## config.mk

```make
export PLATFORM = ihp-sg13g2
export DESIGN_NAME = pipelined_addsub
export DESIGN_NICKNAME = d
export VERILOG_FILES = /design/src/rtl/pipelined_addsub.sv
export SDC_FILE = /design/constraint.sdc
export NUM_CORES = 1
export LEC_CHECK = 0
export BUFFER_PORTS_ARGS = -buffer_cell sg13g2_buf_2
export CAP_MARGIN = 5
export CORE_ASPECT_RATIO = 0.7
export CORE_MARGIN = 20
export CORE_UTILIZATION = 58
export DETAILED_ROUTE_END_ITERATION = 7
export PLACE_DENSITY_LB_ADDON = 0.1
export SLEW_MARGIN = 15
export SYNTH_ARGS = -nofsm -noshare
export SYNTH_HDL_FRONTEND = slang
export SYNTH_SLANG_ARGS = --single-unit
```

## constraint.sdc

```tcl
create_clock -name clk -period 1.45 [get_ports clk]
set_input_delay 0.29 -clock clk [delete_from_list [all_inputs] [get_ports clk]]
set_output_delay 0.29 -clock clk [all_outputs]
set_load 0.01 [all_outputs]
```

## src/rtl/pipelined_addsub.sv

```systemverilog
// Pipelined two's-complement adder/subtractor: the WIDTH-bit carry chain is cut
// into STAGES chunks, one register stage per chunk, with a global stall enable.
module pipelined_addsub #(
   parameter int WIDTH  = 16,
   parameter int STAGES = 4
) (
   input  logic             clk,
   input  logic             rst,
   input  logic             in_valid,
   output logic             in_ready,
   input  logic [WIDTH-1:0] a,
   input  logic [WIDTH-1:0] b,
   input  logic             cin,
   input  logic             sub,
   output logic             out_valid,
   input  logic             out_ready,
   output logic [WIDTH-1:0] sum,
   output logic             cout,
   output logic             overflow
);
   localparam int CW  = WIDTH / STAGES;
   localparam int CW1 = CW + 1;

   if (STAGES < 1 || STAGES > WIDTH || (WIDTH % STAGES) != 0) begin : g_bad_cfg
      $error("pipelined_addsub: WIDTH must be a multiple of STAGES, 1 <= STAGES <= WIDTH");
   end

   // Per-stage registers: operands ride along (skew) until their chunk is
   // consumed, finished result chunks ride along (deskew) until the output.
   logic [WIDTH-1:0] op_a  [STAGES];
   logic [WIDTH-1:0] op_b  [STAGES];
   logic [WIDTH-1:0] res   [STAGES];
   logic             carry [STAGES];
   logic [STAGES:1]  vld_pipe;
   logic             ovf_q;

   logic [WIDTH-1:0] src_a [STAGES];
   logic [WIDTH-1:0] src_b [STAGES];
   logic [WIDTH-1:0] src_r [STAGES];
   logic             src_c [STAGES];
   logic [WIDTH-1:0] nxt_r [STAGES];
   logic             nxt_c [STAGES];
   logic [CW:0]      part  [STAGES];
   logic             msb_cin;
   logic             adv;

   always_comb begin
      // Subtract is folded in up front so every stage is a plain adder.
      src_a[0] = a;
      src_b[0] = b ^ {WIDTH{sub}};
      src_r[0] = '0;
      src_c[0] = cin ^ sub;
      for (int k = 1; k < STAGES; k++) begin
         src_a[k] = op_a[k-1];
         src_b[k] = op_b[k-1];
         src_r[k] = res[k-1];
         src_c[k] = carry[k-1];
      end
      for (int k = 0; k < STAGES; k++) begin
         part[k]  = {1'b0, src_a[k][k*CW +: CW]} + {1'b0, src_b[k][k*CW +: CW]}
                    + CW1'(src_c[k]);
         nxt_r[k] = src_r[k];
         nxt_r[k][k*CW +: CW] = part[k][CW-1:0];
         nxt_c[k] = part[k][CW];
      end
      // Carry into the MSB recovered from the MSB sum bit and its operands.
      msb_cin = part[STAGES-1][CW-1] ^ src_a[STAGES-1][WIDTH-1] ^ src_b[STAGES-1][WIDTH-1];
   end

   assign out_valid = vld_pipe[STAGES];
   assign adv       = !out_valid || out_ready;
   assign in_ready  = adv;
   assign sum       = res[STAGES-1];
   assign cout      = carry[STAGES-1];
   assign overflow  = ovf_q;

   always_ff @(posedge clk) begin
      if (rst) begin
         for (int k = 0; k < STAGES; k++) begin
            op_a[k]  <= '0;
            op_b[k]  <= '0;
            res[k]   <= '0;
            carry[k] <= 1'b0;
         end
         vld_pipe <= '0;
         ovf_q    <= 1'b0;
      end else if (adv) begin
         for (int k = 0; k < STAGES; k++) begin
            op_a[k]  <= src_a[k];
            op_b[k]  <= src_b[k];
            res[k]   <= nxt_r[k];
            carry[k] <= nxt_c[k];
         end
         vld_pipe[1] <= in_valid;
         for (int k = 2; k <= STAGES; k++) vld_pipe[k] <= vld_pipe[k-1];
         ovf_q <= nxt_c[STAGES-1] ^ msb_cin;
      end
   end
endmodule
```

==> results of run 1 <==
[worst max-delay path, delay by kind of cell (launching register included)]
| family | cells | cell delay, ps |
|---|---|---|
| buf+inv | 3 | 370 |
| flops | 1 | 180 |
| simple gates | 1 | 110 |
[worst max path at each step]
stage / depth (start not counted) / slack (ps) / to
6_report: 4 / 210 / in_ready
5_1_grt: 4 / 130 / in_ready
4_1_cts: 4 / 170 / in_ready
3_5_place_dp: 7 / 190 / res[0][3]
3_3_place_gp: 7 / 210 / res[0][3]
2_1_floorplan: 7 / 330 / carry[0]
[routing by layer]
metal	up-vias	GRT usage, %	part of all wire [%]
Metal1	2118	-	-
Metal2	1665	19.8	56
Metal3	55	11.9	42
Metal4	0	0.0867	1.6
Metal5	-	0	0
[kinds of logic (layout without fill, tap and decap cells)]
| family | count (synthesis) | after routing | synth area share (%) |
|---|---|---|---|
| DFF | 97 | 97 | 54.9 |
| other | 1 | 97 | 0.0838 |
| and+or+nand+nor | 238 | 238 | 21.4 |
| buffers and inverters | 44 | 148 | 4.21 |
| muxes | 1 | 1 | 0.210 |
| AOI/OAI and AO/OA | 113 | 113 | 12.2 |
| xor gates and xnor gates | 42 | 42 | 7.04 |
[placed cells by master, fill, tap and decap left out]
cell	Yosys	final
nor2_1	47	47
a221oi_1	1	1
o21ai_1	20	20
mux2_1	1	1
and2_1	1	1
xor2_1	19	19
buf_8	2	1
a21oi_1	87	87
inv_1	6	21
or3_1	2	2
buf_1	22	43
buf_16	0	16
a21o_1	3	3
and3_1	3	3
inv_2	1	1
buf_2	13	66
xnor2_1	23	23
a21oi_2	2	2
nand2b_1	2	2
nand3b_1	2	2
tiehi	1	97
nor4_2	1	1
or3_2	1	1
or2_1	1	1
nor2b_1	4	4
nand3_1	4	4
dfrbpq_1	97	97
nor3_1	25	25
nand2_1	145	145
[cells in the mapped netlist]
cell type | instances | area [um2]
xnor2_1 | 23 | 334
tiehi | 1 | 7.26
nand2_1 | 145 | 1050
inv_2 | 1 | 7.26
nand2b_1 | 2 | 18.1
inv_1 | 6 | 32.7
and2_1 | 1 | 9.07
buf_8 | 2 | 47.2
and3_1 | 3 | 38.1
nor4_2 | 1 | 21.8
a21o_1 | 3 | 38.1
a221oi_1 | 1 | 14.5
or3_2 | 1 | 14.5
mux2_1 | 1 | 18.1
dfrbpq_1 | 97 | 4750
buf_1 | 22 | 160
nand3_1 | 4 | 36.3
or2_1 | 1 | 9.07
a21oi_2 | 2 | 29.0
a21oi_1 | 87 | 789
xor2_1 | 19 | 276
o21ai_1 | 20 | 181
nor2b_1 | 4 | 36.3
nor3_1 | 25 | 227
nand3b_1 | 2 | 25.4
buf_2 | 13 | 118
or3_1 | 2 | 25.4
nor2_1 | 47 | 341
[stage by stage]
stage | setup WS [ps] | hold slack [ps] | std cells | instance area (um2) | utilization, %
floorplan | 334 | 270 | 632 | 9360 | -
global placement | 209 | 280 | 704 | 9940 | 69.5
detailed placement | 188 | 285 | 704 | 9940 | 69.5
CTS | 173 | 158 | 736 | 10800 | 75.4
global route | 128 | 166 | 736 | 10800 | 75.4
finish | 211 | 171 | 736 | 10800 | 75.4
[power by group through the flow]
stage          sequential, mW  combinational, mW  clock, mW
4_1_cts                  3.88              0.380       2.54
5_1_grt                  3.89              0.433       2.63
3_3_place_gp             3.90              0.360          0
3_5_place_dp             3.91              0.376          0
2_1_floorplan            3.89              0.263          0
6_report                 3.88              0.382       2.50
[sequential cells by signal (all words and copies together) (netlist names)]
signal,flops
vld_pipe,4
op_b,24
op_a,24
overflow,1
res,40
carry,4
[cell type report]
class	instances	area share, %
tie cells	97	6.54
multi-input cells	394	32.8
inverters	7	0.371
clock buffers	17	6.96
flip-flops and latches	97	44.1
repair buffers	109	8.46
clock inverters	15	0.758
==> key figures, run 1 <==
Clock tree
  • H-tree depth: 4
  • CTS Buf Count: 17
  • Root Buffer: buf_8
  • Worst-path clk slew: 30 ps
  • Setup Buffers After CTS: 0
  • Sink Count: 97
  • Hold Buf Count CTS: 0
  • CTS tree: done
  • Longest Clk Path Bufs: 2
  • Worst-Skew Late Latency: about 300 ps
  • Resized cells post-CTS: 0

Die
  • IO Count: 58
  • Die area: around 26,000 um2
  • Initial Util: 60.6%
  • Die Ht: 142 um
  • Core area: around 14,000 um2
  • Die W: 186 um
  • Placement row count: 26
  • Tap cells: 0

Route
  • Wirelength per Cell: between 15 and 20 um
  • DRT Metal2 WL: 8090 um
  • Routed wl Metal4: 238 um
  • DRC: 0
  • Drt total wl: 14,500 um
  • Vias: approximately 3,800
  • Drt first pass iters: 4
  • Metal3 Wirelength: 6150 um
  • Drt via density: around 5.2
  • ANT nets after route: 0
  • DRT iter0 DRCs: 131

STA
  • Final hold vios: 0
  • # setup viols final: 0
  • Max transition margin: just under 90%
  • Fin crit share: 85.4%
  • Worst-margin pin slew: 283 ps
  • Max-fanout violation count: 1
  • Final Skew: approximately 8.9 ps
  • Fmax: 0.807 GHz
  • Sum Neg Setup Slack: 0 ps
  • Pins over their slew limit: 0
  • Post-layout minimum cycle time: 1240 ps
  • RSZ-0062 raised after global routing: no

Hold path
  • Hold depth: 3
  • Hold_sp: a[8]
  • HP Class: primary input to register
  • Hold EP: op_a[0][8]

Worst setup path
  • CP max stage delay: approximately 180 ps
  • Crit-path max FO: 6
  • R2R Path End: op_a[0][26]
  • R2R Path Start: vld_pipe[4]
  • CP required: 1160 ps
  • Most frequent CP cell: buf_2
  • Slowest CP cell: dfrbpq_1
  • FF-to-FF path depth: 6
  • Crit path kind: register to primary output
  • Critical Path AT: 950 ps
  • CP Capture Type: primary output
  • CP Launch Point: vld_pipe[4]
  • Startpoint types: register
  • Flop2flop setup slack: 320 ps
  • Worst-path cell chain: nor2b_1 > inv_1 > buf_2 > buf_2

Logic synthesis
  • Fraction of the yosys area taken by sequential cells: 54.9%
  • YS warnings: 1
  • Avg Inst Size Synth: 16.2 um2
  • Syn Inst Count: 536
  • Synthesized flop and latch total: 97
  • Cell area after synthesis: 8660 um2
  • Post-synthesis cell type count: 28

Cells and area
  • Layout cell share with drive strength beyond 1: 12.0%
  • Reg area: 4750 um2
  • P&R area growth vs syn: 24.4%
  • Nets: roughly 760
  • Filler cell count: 660
  • Antenna Cells: 0
  • Area occupied by multi-input gates: 3530 um2

Pwr
  • Power after layout: 6.76 mW
  • PD cells: 628 nW/um2
  • Combinational Power Share: under 10%
  • Peak VDD IR: 5850 uV
  • Switching Share: 16.3%
  • Leakage: 278 nW
  • Switch Pwr: 1.10 mW
  • Power share of the clock group: 37.0%
  • Cell Int Power: 5.66 mW
  • Register share of total power: about 57%

Global routing
  • Global-route usage over all layers: roughly 7.7%
  • Pin count of the biggest net entering global routing: 17
  • Vias in the first global route: roughly 4,000
  • First-pass GRT wire length: 23,700 um
  • Initial antenna violation count: 0
  • Gr ovfl total: 0

Placement
  • Detailed placer's ending HPWL: approximately 11,000 um
  • Gp weighted congestion: ~0.52
  • IO buf count: 57

Outcome
  • Failing checks: max-fanout violations
  • Status: finished, violations left

Flow run
  • MaxCap Viol Count: 0
(Power assumes the default switching activity.)
==> inputs of run 2 (changes only) <==
--- a/config.mk
+++ b/config.mk
@@ -5,11 +5,12 @@
 export SDC_FILE = /design/constraint.sdc
 export NUM_CORES = 1
 export LEC_CHECK = 0
+export ABC_AREA = 1
 export BUFFER_PORTS_ARGS = -buffer_cell sg13g2_buf_2
 export CAP_MARGIN = 5
 export CORE_ASPECT_RATIO = 0.7
 export CORE_MARGIN = 20
-export CORE_UTILIZATION = 58
+export CORE_UTILIZATION = 40
 export DETAILED_ROUTE_END_ITERATION = 7
 export PLACE_DENSITY_LB_ADDON = 0.1
 export SLEW_MARGIN = 15
==> run 2 against run 1 <==
Against the previous run: the run still ends with max-fanout violations unresolved; hold slack worse by 50 ps; die area is 24% higher; largest power group unchanged; critical endpoint is now op_a[0][13]; power is 0.64% lower; highest routed layer unchanged; synthesized cell count is 11% lower; fmax is 0.61% higher; cell count is 8.0% lower; synthesized area is 8.2% lower; clock skew is 6.2 ps lower.
==> key figures, run 2 <==
Outcome
  • Status: finished, violations left (unchanged)
  • Failing checks: max-fanout violations (unchanged)

Cells and area
  • Filler cell count: 1,085 (was 660)
  • Layout cell share with drive strength beyond 1: 13.7% (was 12.0%)
  • Most frequent cells in the layout: 130 x nand2_1, 102 x o21ai_1, 97 x dfrbpq_1, 97 x tiehi, 70 x inv_1 (was 145 x nand2_1, 97 x dfrbpq_1, 97 x tiehi)
  • Nets: 702 (was 761)
  • Max reg flops: 40 (unchanged)
  • Largest regs: res (40), op_a (24), op_b (24) (unchanged)
  • Commonest non-fill, non-tap cell in the layout: nand2_1 (unchanged)
  • Post-route design area: 10,200 um2 (was 10,800 um2)
  • Antenna Cells: 0 (unchanged)
  • Most flop-heavy register: res (unchanged)
  • P&R area growth vs syn: 28.1% (was 24.4%)

Worst setup path
  • CP Capture Type: register (was primary output)
  • Critical Path AT: 1390 ps (was 950 ps)
  • R2R Path Start: vld_pipe[4] (unchanged)
  • Worst-path cell chain: nor2b_1 > inv_1 > nor2_1 > inv_2 > buf_1 > o21ai_1 (was nor2b_1 > inv_1 > buf_2 > buf_2)
  • Crit path kind: register to register (was register to primary output)
  • Startpoint types: register (unchanged)
  • CP max stage delay: 230 ps (was 180 ps)
  • Slowest CP cell: nor2_1 (was dfrbpq_1)
  • Flop2flop setup slack: 220 ps (was 320 ps)
  • FF-to-FF path depth: 6 (unchanged)
  • CP required: 1610 ps (was 1160 ps)
  • R2R Path End: op_a[0][13] (was op_a[0][26])
  • Crit-path max FO: 8 (was 6)

Global routing
  • First-pass GRT wire length: 21,100 um (was 23,700 um)
  • Pin count of the biggest net entering global routing: 17 (unchanged)
  • Global-route usage over all layers: 5.70% (was 7.72%)
  • Vias in the first global route: 3,611 (was 3,999)
  • Gr ovfl total: 0 (unchanged)
  • Initial antenna violation count: 0 (unchanged)

Clock tree
  • Sink Count: 97 (unchanged)
  • Worst-Skew Late Latency: 300 ps (about the same)
  • Resized cells post-CTS: 0 (unchanged)
  • Root Buffer: buf_8 (unchanged)
  • CTS tree: done (unchanged)
  • Setup Buffers After CTS: 0 (unchanged)
  • H-tree depth: 4 (unchanged)
  • Longest Clk Path Bufs: 2 (unchanged)
  • CTS Buf Count: 17 (unchanged)
  • Hold Buf Count CTS: 0 (unchanged)
  • Worst-path clk slew: 30 ps (about the same)

Placement
  • Gp weighted congestion: 0.515 (was 0.518)
  • Placed cell areas: 9350 um2 (was 9940 um2)
  • IO buf count: 57 (unchanged)
  • Detailed placer's ending HPWL: 10,300 um (was 11,200 um)

Pwr
  • Register share of total power: 57.5% (was 57.3%)
  • Peak VDD IR: 46,400 uV (was 5850 uV)
  • Power share of the clock group: 37.2% (was 37.0%)
  • Combinational Power Share: 5.2% (was 5.6%)
  • Switch Pwr: 1.08 mW (was 1.10 mW)
  • Leakage: 609 nW (was 278 nW)
  • Switching Share: 16.0% (was 16.3%)
  • PD cells: 660 nW/um2 (was 628 nW/um2)
  • Cell Int Power: 5.64 mW (was 5.66 mW)

Logic synthesis
  • Cell taking the most area after synthesis: dfrbpq_1 (unchanged)
  • Top post-synthesis cells by area: dfrbpq_1 60%, nand2_1 12%, o21ai_1 12%, inv_1 3.8%, xor2_1 3.1% (was dfrbpq_1 55%, nand2_1 12%, a21oi_1 9.1%, nor2_1 3.9%, xnor2_1 3.9%)
  • Cell area after synthesis: 7950 um2 (was 8660 um2)
  • Avg Inst Size Synth: 16.7 um2 (was 16.2 um2)
  • Fraction of the yosys area taken by sequential cells: 59.8% (was 54.9%)
  • Post-synthesis cell type count: 19 (was 28)
  • Synth top area share: 59.8% (was 54.9%)
  • Most frequent cell after synthesis: nand2_1 (unchanged)
  • Most frequent cells after synthesis: 130 x nand2_1, 102 x o21ai_1, 97 x dfrbpq_1 (was 145 x nand2_1, 97 x dfrbpq_1, 87 x a21oi_1)
  • YS warnings: 1 (unchanged)
  • Syn Inst Count: 476 (was 536)
  • Ys flop type: dfrbpq_1 (unchanged)
  • Synthesized flop and latch total: 97 (unchanged)

STA
  • Fin crit share: 84.9% (was 85.4%)
  • Post-layout minimum cycle time: 1230 ps (was 1240 ps)
  • Fmax: 0.812 GHz (was 0.807 GHz)
  • # setup viols final: 0 (unchanged)
  • RSZ-0062 raised after global routing: no (unchanged)
  • Final hold vios: 0 (unchanged)
  • Sum Neg Setup Slack: 0 ps (unchanged)
  • Pins over their slew limit: 0 (unchanged)
  • Worst-margin pin slew: 266 ps (was 283 ps)
  • Final Skew: 2.75 ps (was 8.92 ps)
  • Max-fanout violation count: 1 (unchanged)
  • Max transition margin: 89.4% (was 88.7%)

Hold path
  • HP Class: primary input to register (unchanged)
  • Hold_sp: rst (was a[8])
  • Hold depth: 2 (was 3)
  • Hold EP: vld_pipe[4] (was op_a[0][8])

Route
  • Drt via density: 4.75 (was 5.21)
  • Wirelength per Cell: 19.2 um (was 19.7 um)
  • DRT iter0 DRCs: 75 (was 131)
  • Drt total wl: 13,000 um (was 14,500 um)
  • DRC: 0 (unchanged)
  • Vias: 3,216 (was 3,838)
  • Drt first pass iters: 4 (unchanged)
  • ANT nets after route: 0 (unchanged)

Die
  • IO Count: 58 (unchanged)
  • Die W: 208 um (was 186 um)
  • Die area: 32,900 um2 (was 26,500 um2)
  • Core area: 19,100 um2 (was 14,300 um2)
  • Die Ht: 158 um (was 142 um)
  • Tap cells: 0 (unchanged)
  • Initial Util: 41.7% (was 60.6%)
  • Placement row count: 30 (was 26)

Flow run
  • MaxCap Viol Count: 0 (unchanged)
==> run 2: metal layers <==
layer | GRT usage, % | vias to the layer above | wire [um]
Metal1 | - | 1868 | -
Metal2 | 11.9 | 1342 | 6050
Metal3 | 11.0 | 6 | 6940
Metal4 | 0 | 0 | 9
Metal5 | 0 | - | 0
==> run 2: area by class of cell <==
type	instances	area, um2	area share, %
flip-flops and latches	97	4750	46.7
repair buffers	95	925	9.09
inverters	56	307	3.01
tie cells	97	704	6.91
multi-input cells	300	2660	26.1
clock buffers	17	749	7.36
clock inverters	15	81.6	0.802
==> run 2: kinds of logic (layout without fill, tap and decap cells) <==
kind of cell	after synthesis	count (layout)	share of synthesized area, %
and+or+nand+nor	157	157	14.8
DFF	97	97	59.8
other	1	97	0.0913
xor gates and xnor gates	32	32	5.84
buffers and inverters	78	183	6.62
AOI/OAI and AO/OA	111	111	12.8
==> run 2: worst max path at each step <==
stage               depth (start not counted)          end  slack, ps   startpoint
finish                                      6  op_a[0][13]        220  vld_pipe[4]
global route                                6  op_a[0][13]        120  vld_pipe[4]
CTS                                         6  op_a[0][13]        230  vld_pipe[4]
detailed placement                          7  op_a[0][13]        110    out_ready
global placement                            7  op_a[0][15]        160    out_ready
floorplan                                  10     carry[0]        320          sub
==> run 2: metrics by stage <==
step | instances | hold WS (ps) | setup slack, ps | power [mW] | util [%]
finish | 677 | 120 | 219 | 6.72 | 53.4
global route | 677 | 104 | 120 | 6.94 | 53.4
CTS | 677 | 104 | 227 | 6.78 | 53.4
detailed placement | 645 | 280 | 110 | 4.25 | 49.1
global placement | 645 | 276 | 164 | 4.25 | 49.1
floorplan | 572 | 267 | 318 | 4.13 | -
==> run 2: power by group through the flow <==
stage               clock network [mW]  logic, mW  registers, mW
finish                            2.50      0.353           3.87
global route                      2.66      0.408           3.88
CTS                               2.56      0.356           3.87
detailed placement                   0      0.353           3.90
global placement                     0      0.347           3.90
floorplan                            0      0.239           3.89
==> run 2: critical path: cells and delay by family (launching register included) <==
family / cells / cell delay (ps)
AO/OA/AOI/OAI: 1 / 120
buffers and inverters: 3 / 450
flip-flops: 1 / 180
AND/OR/NAND/NOR: 2 / 350
==> inputs of run 3 (changes only) <==
==> constraint.sdc (replaced) <==
create_clock -name clk -period 1.15 [get_ports clk]
set_input_delay 0.23 -clock clk [delete_from_list [all_inputs] [get_ports clk]]
set_output_delay 0.23 -clock clk [all_outputs]
set_load 0.01 [all_outputs]
==> run 3 against run 2 <==
Against the previous run: the run still ends with max-fanout violations unresolved; clock-buffer cell count is the same; power grew 26%; clock power grew 26%; hold slack lost 54 ps; sequential power grew 26%; critical path type unchanged; critical endpoint is now carry[1]; highest routed layer unchanged.
==> key figures, run 3 (synthesized netlist as in run 2, its figures left out) <==
Clock tree
  • CTS tree: done (unchanged)
  • Worst-Skew Late Latency: 300 ps (about the same)
  • CTS Buf Count: 17 (unchanged)
  • Worst-path clk slew: 30 ps (about the same)
  • Sink Count: 97 (unchanged)
  • Hold Buf Count CTS: 0 (unchanged)
  • Longest Clk Path Bufs: 2 (unchanged)
  • H-tree depth: 4 (unchanged)
  • Root Buffer: buf_8 (unchanged)

Route
  • Vias: 3,287 (was 3,216)
  • Routed wl Metal4: 59 um (was 9 um)
  • ANT nets after route: 0 (unchanged)
  • DRT Metal2 WL: 6600 um (was 6050 um)
  • DRT iter0 DRCs: 84 (was 75)
  • Metal3 Wirelength: 6950 um (was 6940 um)
  • DRC: 0 (unchanged)
  • Wirelength per Cell: 19.4 um (was 19.2 um)
  • Drt total wl: 13,600 um (was 13,000 um)
  • Drt first pass iters: 6 (was 4)
  • Drt via density: 4.70 (was 4.75)

Worst setup path
  • Most frequent CP cell: nand2_1
  • Crit path kind: register to register (unchanged)
  • Worst-path cell chain: xor2_1 > nand2_1 > o21ai_1 > nand2_1 > nand2_1 > nand2_1 > nand2_1 > nand2_1 > o21ai_1 > nand2_1 > nand2_1 (was nor2b_1 > inv_1 > nor2_1 > inv_2 > buf_1 > o21ai_1)
  • Bufs and invs on worst path: 0 (was 3)
  • Startpoint types: register (unchanged)
  • Critical Path AT: 1280 ps (was 1390 ps)
  • Crit-path max FO: 3 (was 8)
  • CP Capture Type: register (unchanged)
  • FF-to-FF path depth: 11 (was 6)
  • Flop2flop setup slack: 60 ps (was 220 ps)
  • Crit path max-delay family: simple AND/OR/NAND/NOR gates (was buffers and inverters)
  • CP max stage delay: 200 ps (was 230 ps)
  • Slowest CP cell: dfrbpq_1 (was nor2_1)
  • R2R Path Start: op_b[0][4] (was vld_pipe[4])
  • CP required: 1340 ps (was 1610 ps)
  • R2R Path End: carry[1] (was op_a[0][13])

Cells and area
  • Largest regs: res (40), op_a (24), op_b (24) (unchanged)
  • P&R area growth vs syn: 31.0% (was 28.1%)
  • Max reg flops: 40 (unchanged)
  • Most frequent cells in the layout: 124 x nand2_1, 102 x o21ai_1, 97 x tiehi (was 130 x nand2_1, 102 x o21ai_1, 97 x dfrbpq_1, 97 x tiehi, 70 x inv_1)
  • Antenna Cells: 0 (unchanged)
  • Non-filler cells, final: 700 (was 677)
  • Layout cell share with drive strength beyond 1: 16.1% (was 13.7%)
  • Area occupied by multi-input gates: 2690 um2 (was 2660 um2)
  • Filler cell count: 1,099 (was 1,085)
  • Commonest non-fill, non-tap cell in the layout: nand2_1 (unchanged)
  • Most flop-heavy register: res (unchanged)
  • Reg area: 4760 um2 (was 4750 um2)
  • Nets: 725 (was 702)

Die
  • Die Ht: 158 um (unchanged)
  • Initial Util: 41.7% (unchanged)
  • Die W: 208 um (unchanged)
  • Die area: 32,900 um2 (unchanged)
  • Tap cells: 0 (unchanged)
  • Placement row count: 30 (unchanged)
  • Core area: 19,100 um2 (unchanged)
  • IO Count: 58 (unchanged)

Placement
  • Dpl cells: 656 (was 645)
  • IO buf count: 57 (unchanged)
  • Gp weighted congestion: 0.522 (was 0.515)
  • Detailed placer's ending HPWL: 10,700 um (was 10,300 um)
  • Dpl ws: -269 ps (was 110 ps)

Pwr
  • PD cells: 816 nW/um2 (was 660 nW/um2)
  • Switch Pwr: 1.36 mW (was 1.08 mW)
  • Switching Share: 16.0% (about the same)
  • Power share of the clock group: 37.0% (was 37.2%)
  • Combinational Power Share: 5.5% (was 5.2%)
  • Leakage: 595 nW (was 609 nW)
  • Register share of total power: 57.4% (was 57.5%)
  • Peak VDD IR: 29,000 uV (was 46,400 uV)
  • Cell Int Power: 7.13 mW (was 5.64 mW)

Global routing
  • Initial antenna violation count: 0 (unchanged)
  • Vias in the first global route: 3,745 (was 3,611)
  • Gr ovfl total: 0 (unchanged)
  • Pin count of the biggest net entering global routing: 17 (unchanged)
  • Global-route usage over all layers: 5.99% (was 5.70%)
  • First-pass GRT wire length: 22,000 um (was 21,100 um)

STA
  • Max-fanout violation count: 1 (unchanged)
  • Fmax: 0.920 GHz (was 0.812 GHz)
  • Pins over their slew limit: 0 (unchanged)
  • RSZ-0062 raised after global routing: yes (was no)
  • # setup viols final: 0 (unchanged)
  • Max transition margin: 92.4% (was 89.4%)
  • Sum Neg Setup Slack: 0 ps (unchanged)
  • Fin Hold WS: 66.9 ps (was 120 ps)
  • Post-layout minimum cycle time: 1090 ps (was 1230 ps)
  • Final Skew: 14.2 ps (was 2.75 ps)
  • Worst-margin pin slew: 191 ps (was 266 ps)
  • Post-route setup slack: 62.6 ps (was 219 ps)
  • Final hold vios: 0 (unchanged)
  • Fin crit share: 94.6% (was 84.9%)

Hold path
  • HP Class: primary input to register (unchanged)
  • Hold_sp: rst (unchanged)
  • Hold EP: vld_pipe[4] (unchanged)
  • Hold depth: 2 (unchanged)

Outcome
  • Failing checks: max-fanout violations (unchanged)
  • Status: finished, violations left (unchanged)

Flow run
  • MaxCap Viol Count: 0 (unchanged)
[run 3: changes by cell type in the layout (fill, tap and decap cells not counted), sizes merged]
cell | before | now
buf | 112 | 135
[run 3: routing by layer]
| layer | track usage (%) | share of wire [%] | up-vias |
|---|---|---|---|
| Metal5 | 0 | 0 | - |
| Metal3 | 11.3 | 51 | 9 |
| Metal2 | 12.8 | 49 | 1357 |
| Metal4 | 0 | 0.43 | 0 |
| Metal1 | - | - | 1921 |
[run 3: stage by stage]
stage	area, um2	total power [mW]	utilization, %
2_1_floorplan	8640	5.20	-
3_3_place_gp	9410	5.37	49.4
3_5_place_dp	9440	5.38	49.6
4_1_cts	10300	8.58	54.2
5_1_grt	10400	8.80	54.6
6_report	10400	8.49	54.6
[run 3: area by class of cell]
cell class	count	area share, %
Clock buffer	17	7.20
Clock inverter	15	0.784
Inverter	56	2.95
Multi-Input combinational cell	300	25.8
Sequential cell	97	45.7
Tie cell	97	6.76
Timing Repair Buffer	118	10.8
[run 3: worst max path at each step]
stage / start / end / slack (ps) / cells past startpoint
2_1_floorplan: sub / carry[0] / 80 / 10
3_3_place_gp: op_a[0][44] / res[3][15] / -20 / 9
6_report: op_b[0][4] / carry[1] / 60 / 11
5_1_grt: op_b[0][44] / res[3][15] / -60 / 9
3_5_place_dp: out_ready / res[1][3] / -270 / 10
4_1_cts: op_b[0][44] / res[3][15] / 2 / 9
[run 3: what timing repair did]
item	4_1_cts	5_1_grt
pin swaps	3	9
setup endpoints to repair	18	16
resized for setup	4	11
setup buffers	6	12
[run 3: worst reg2reg max path: cells and delay by family, from the launching register on]
| family | cells | stage delay [ps] |
|---|---|---|
| flip-flops | 1 | 200 |
| XOR/XNOR | 1 | 130 |
| AO/OA/AOI/OAI | 2 | 130 |
| AND/OR/NAND/NOR | 8 | 530 |
[run 3: power groups by stage]
| stage | combinational, mW | sequential [mW] | clock [mW] |
|---|---|---|---|
| CTS | 0.468 | 4.88 | 3.23 |
| finish | 0.469 | 4.88 | 3.15 |
| global route | 0.541 | 4.89 | 3.37 |
| detailed placement | 0.465 | 4.92 | 0 |
| global placement | 0.455 | 4.91 | 0 |
| floorplan | 0.302 | 4.90 | 0 |
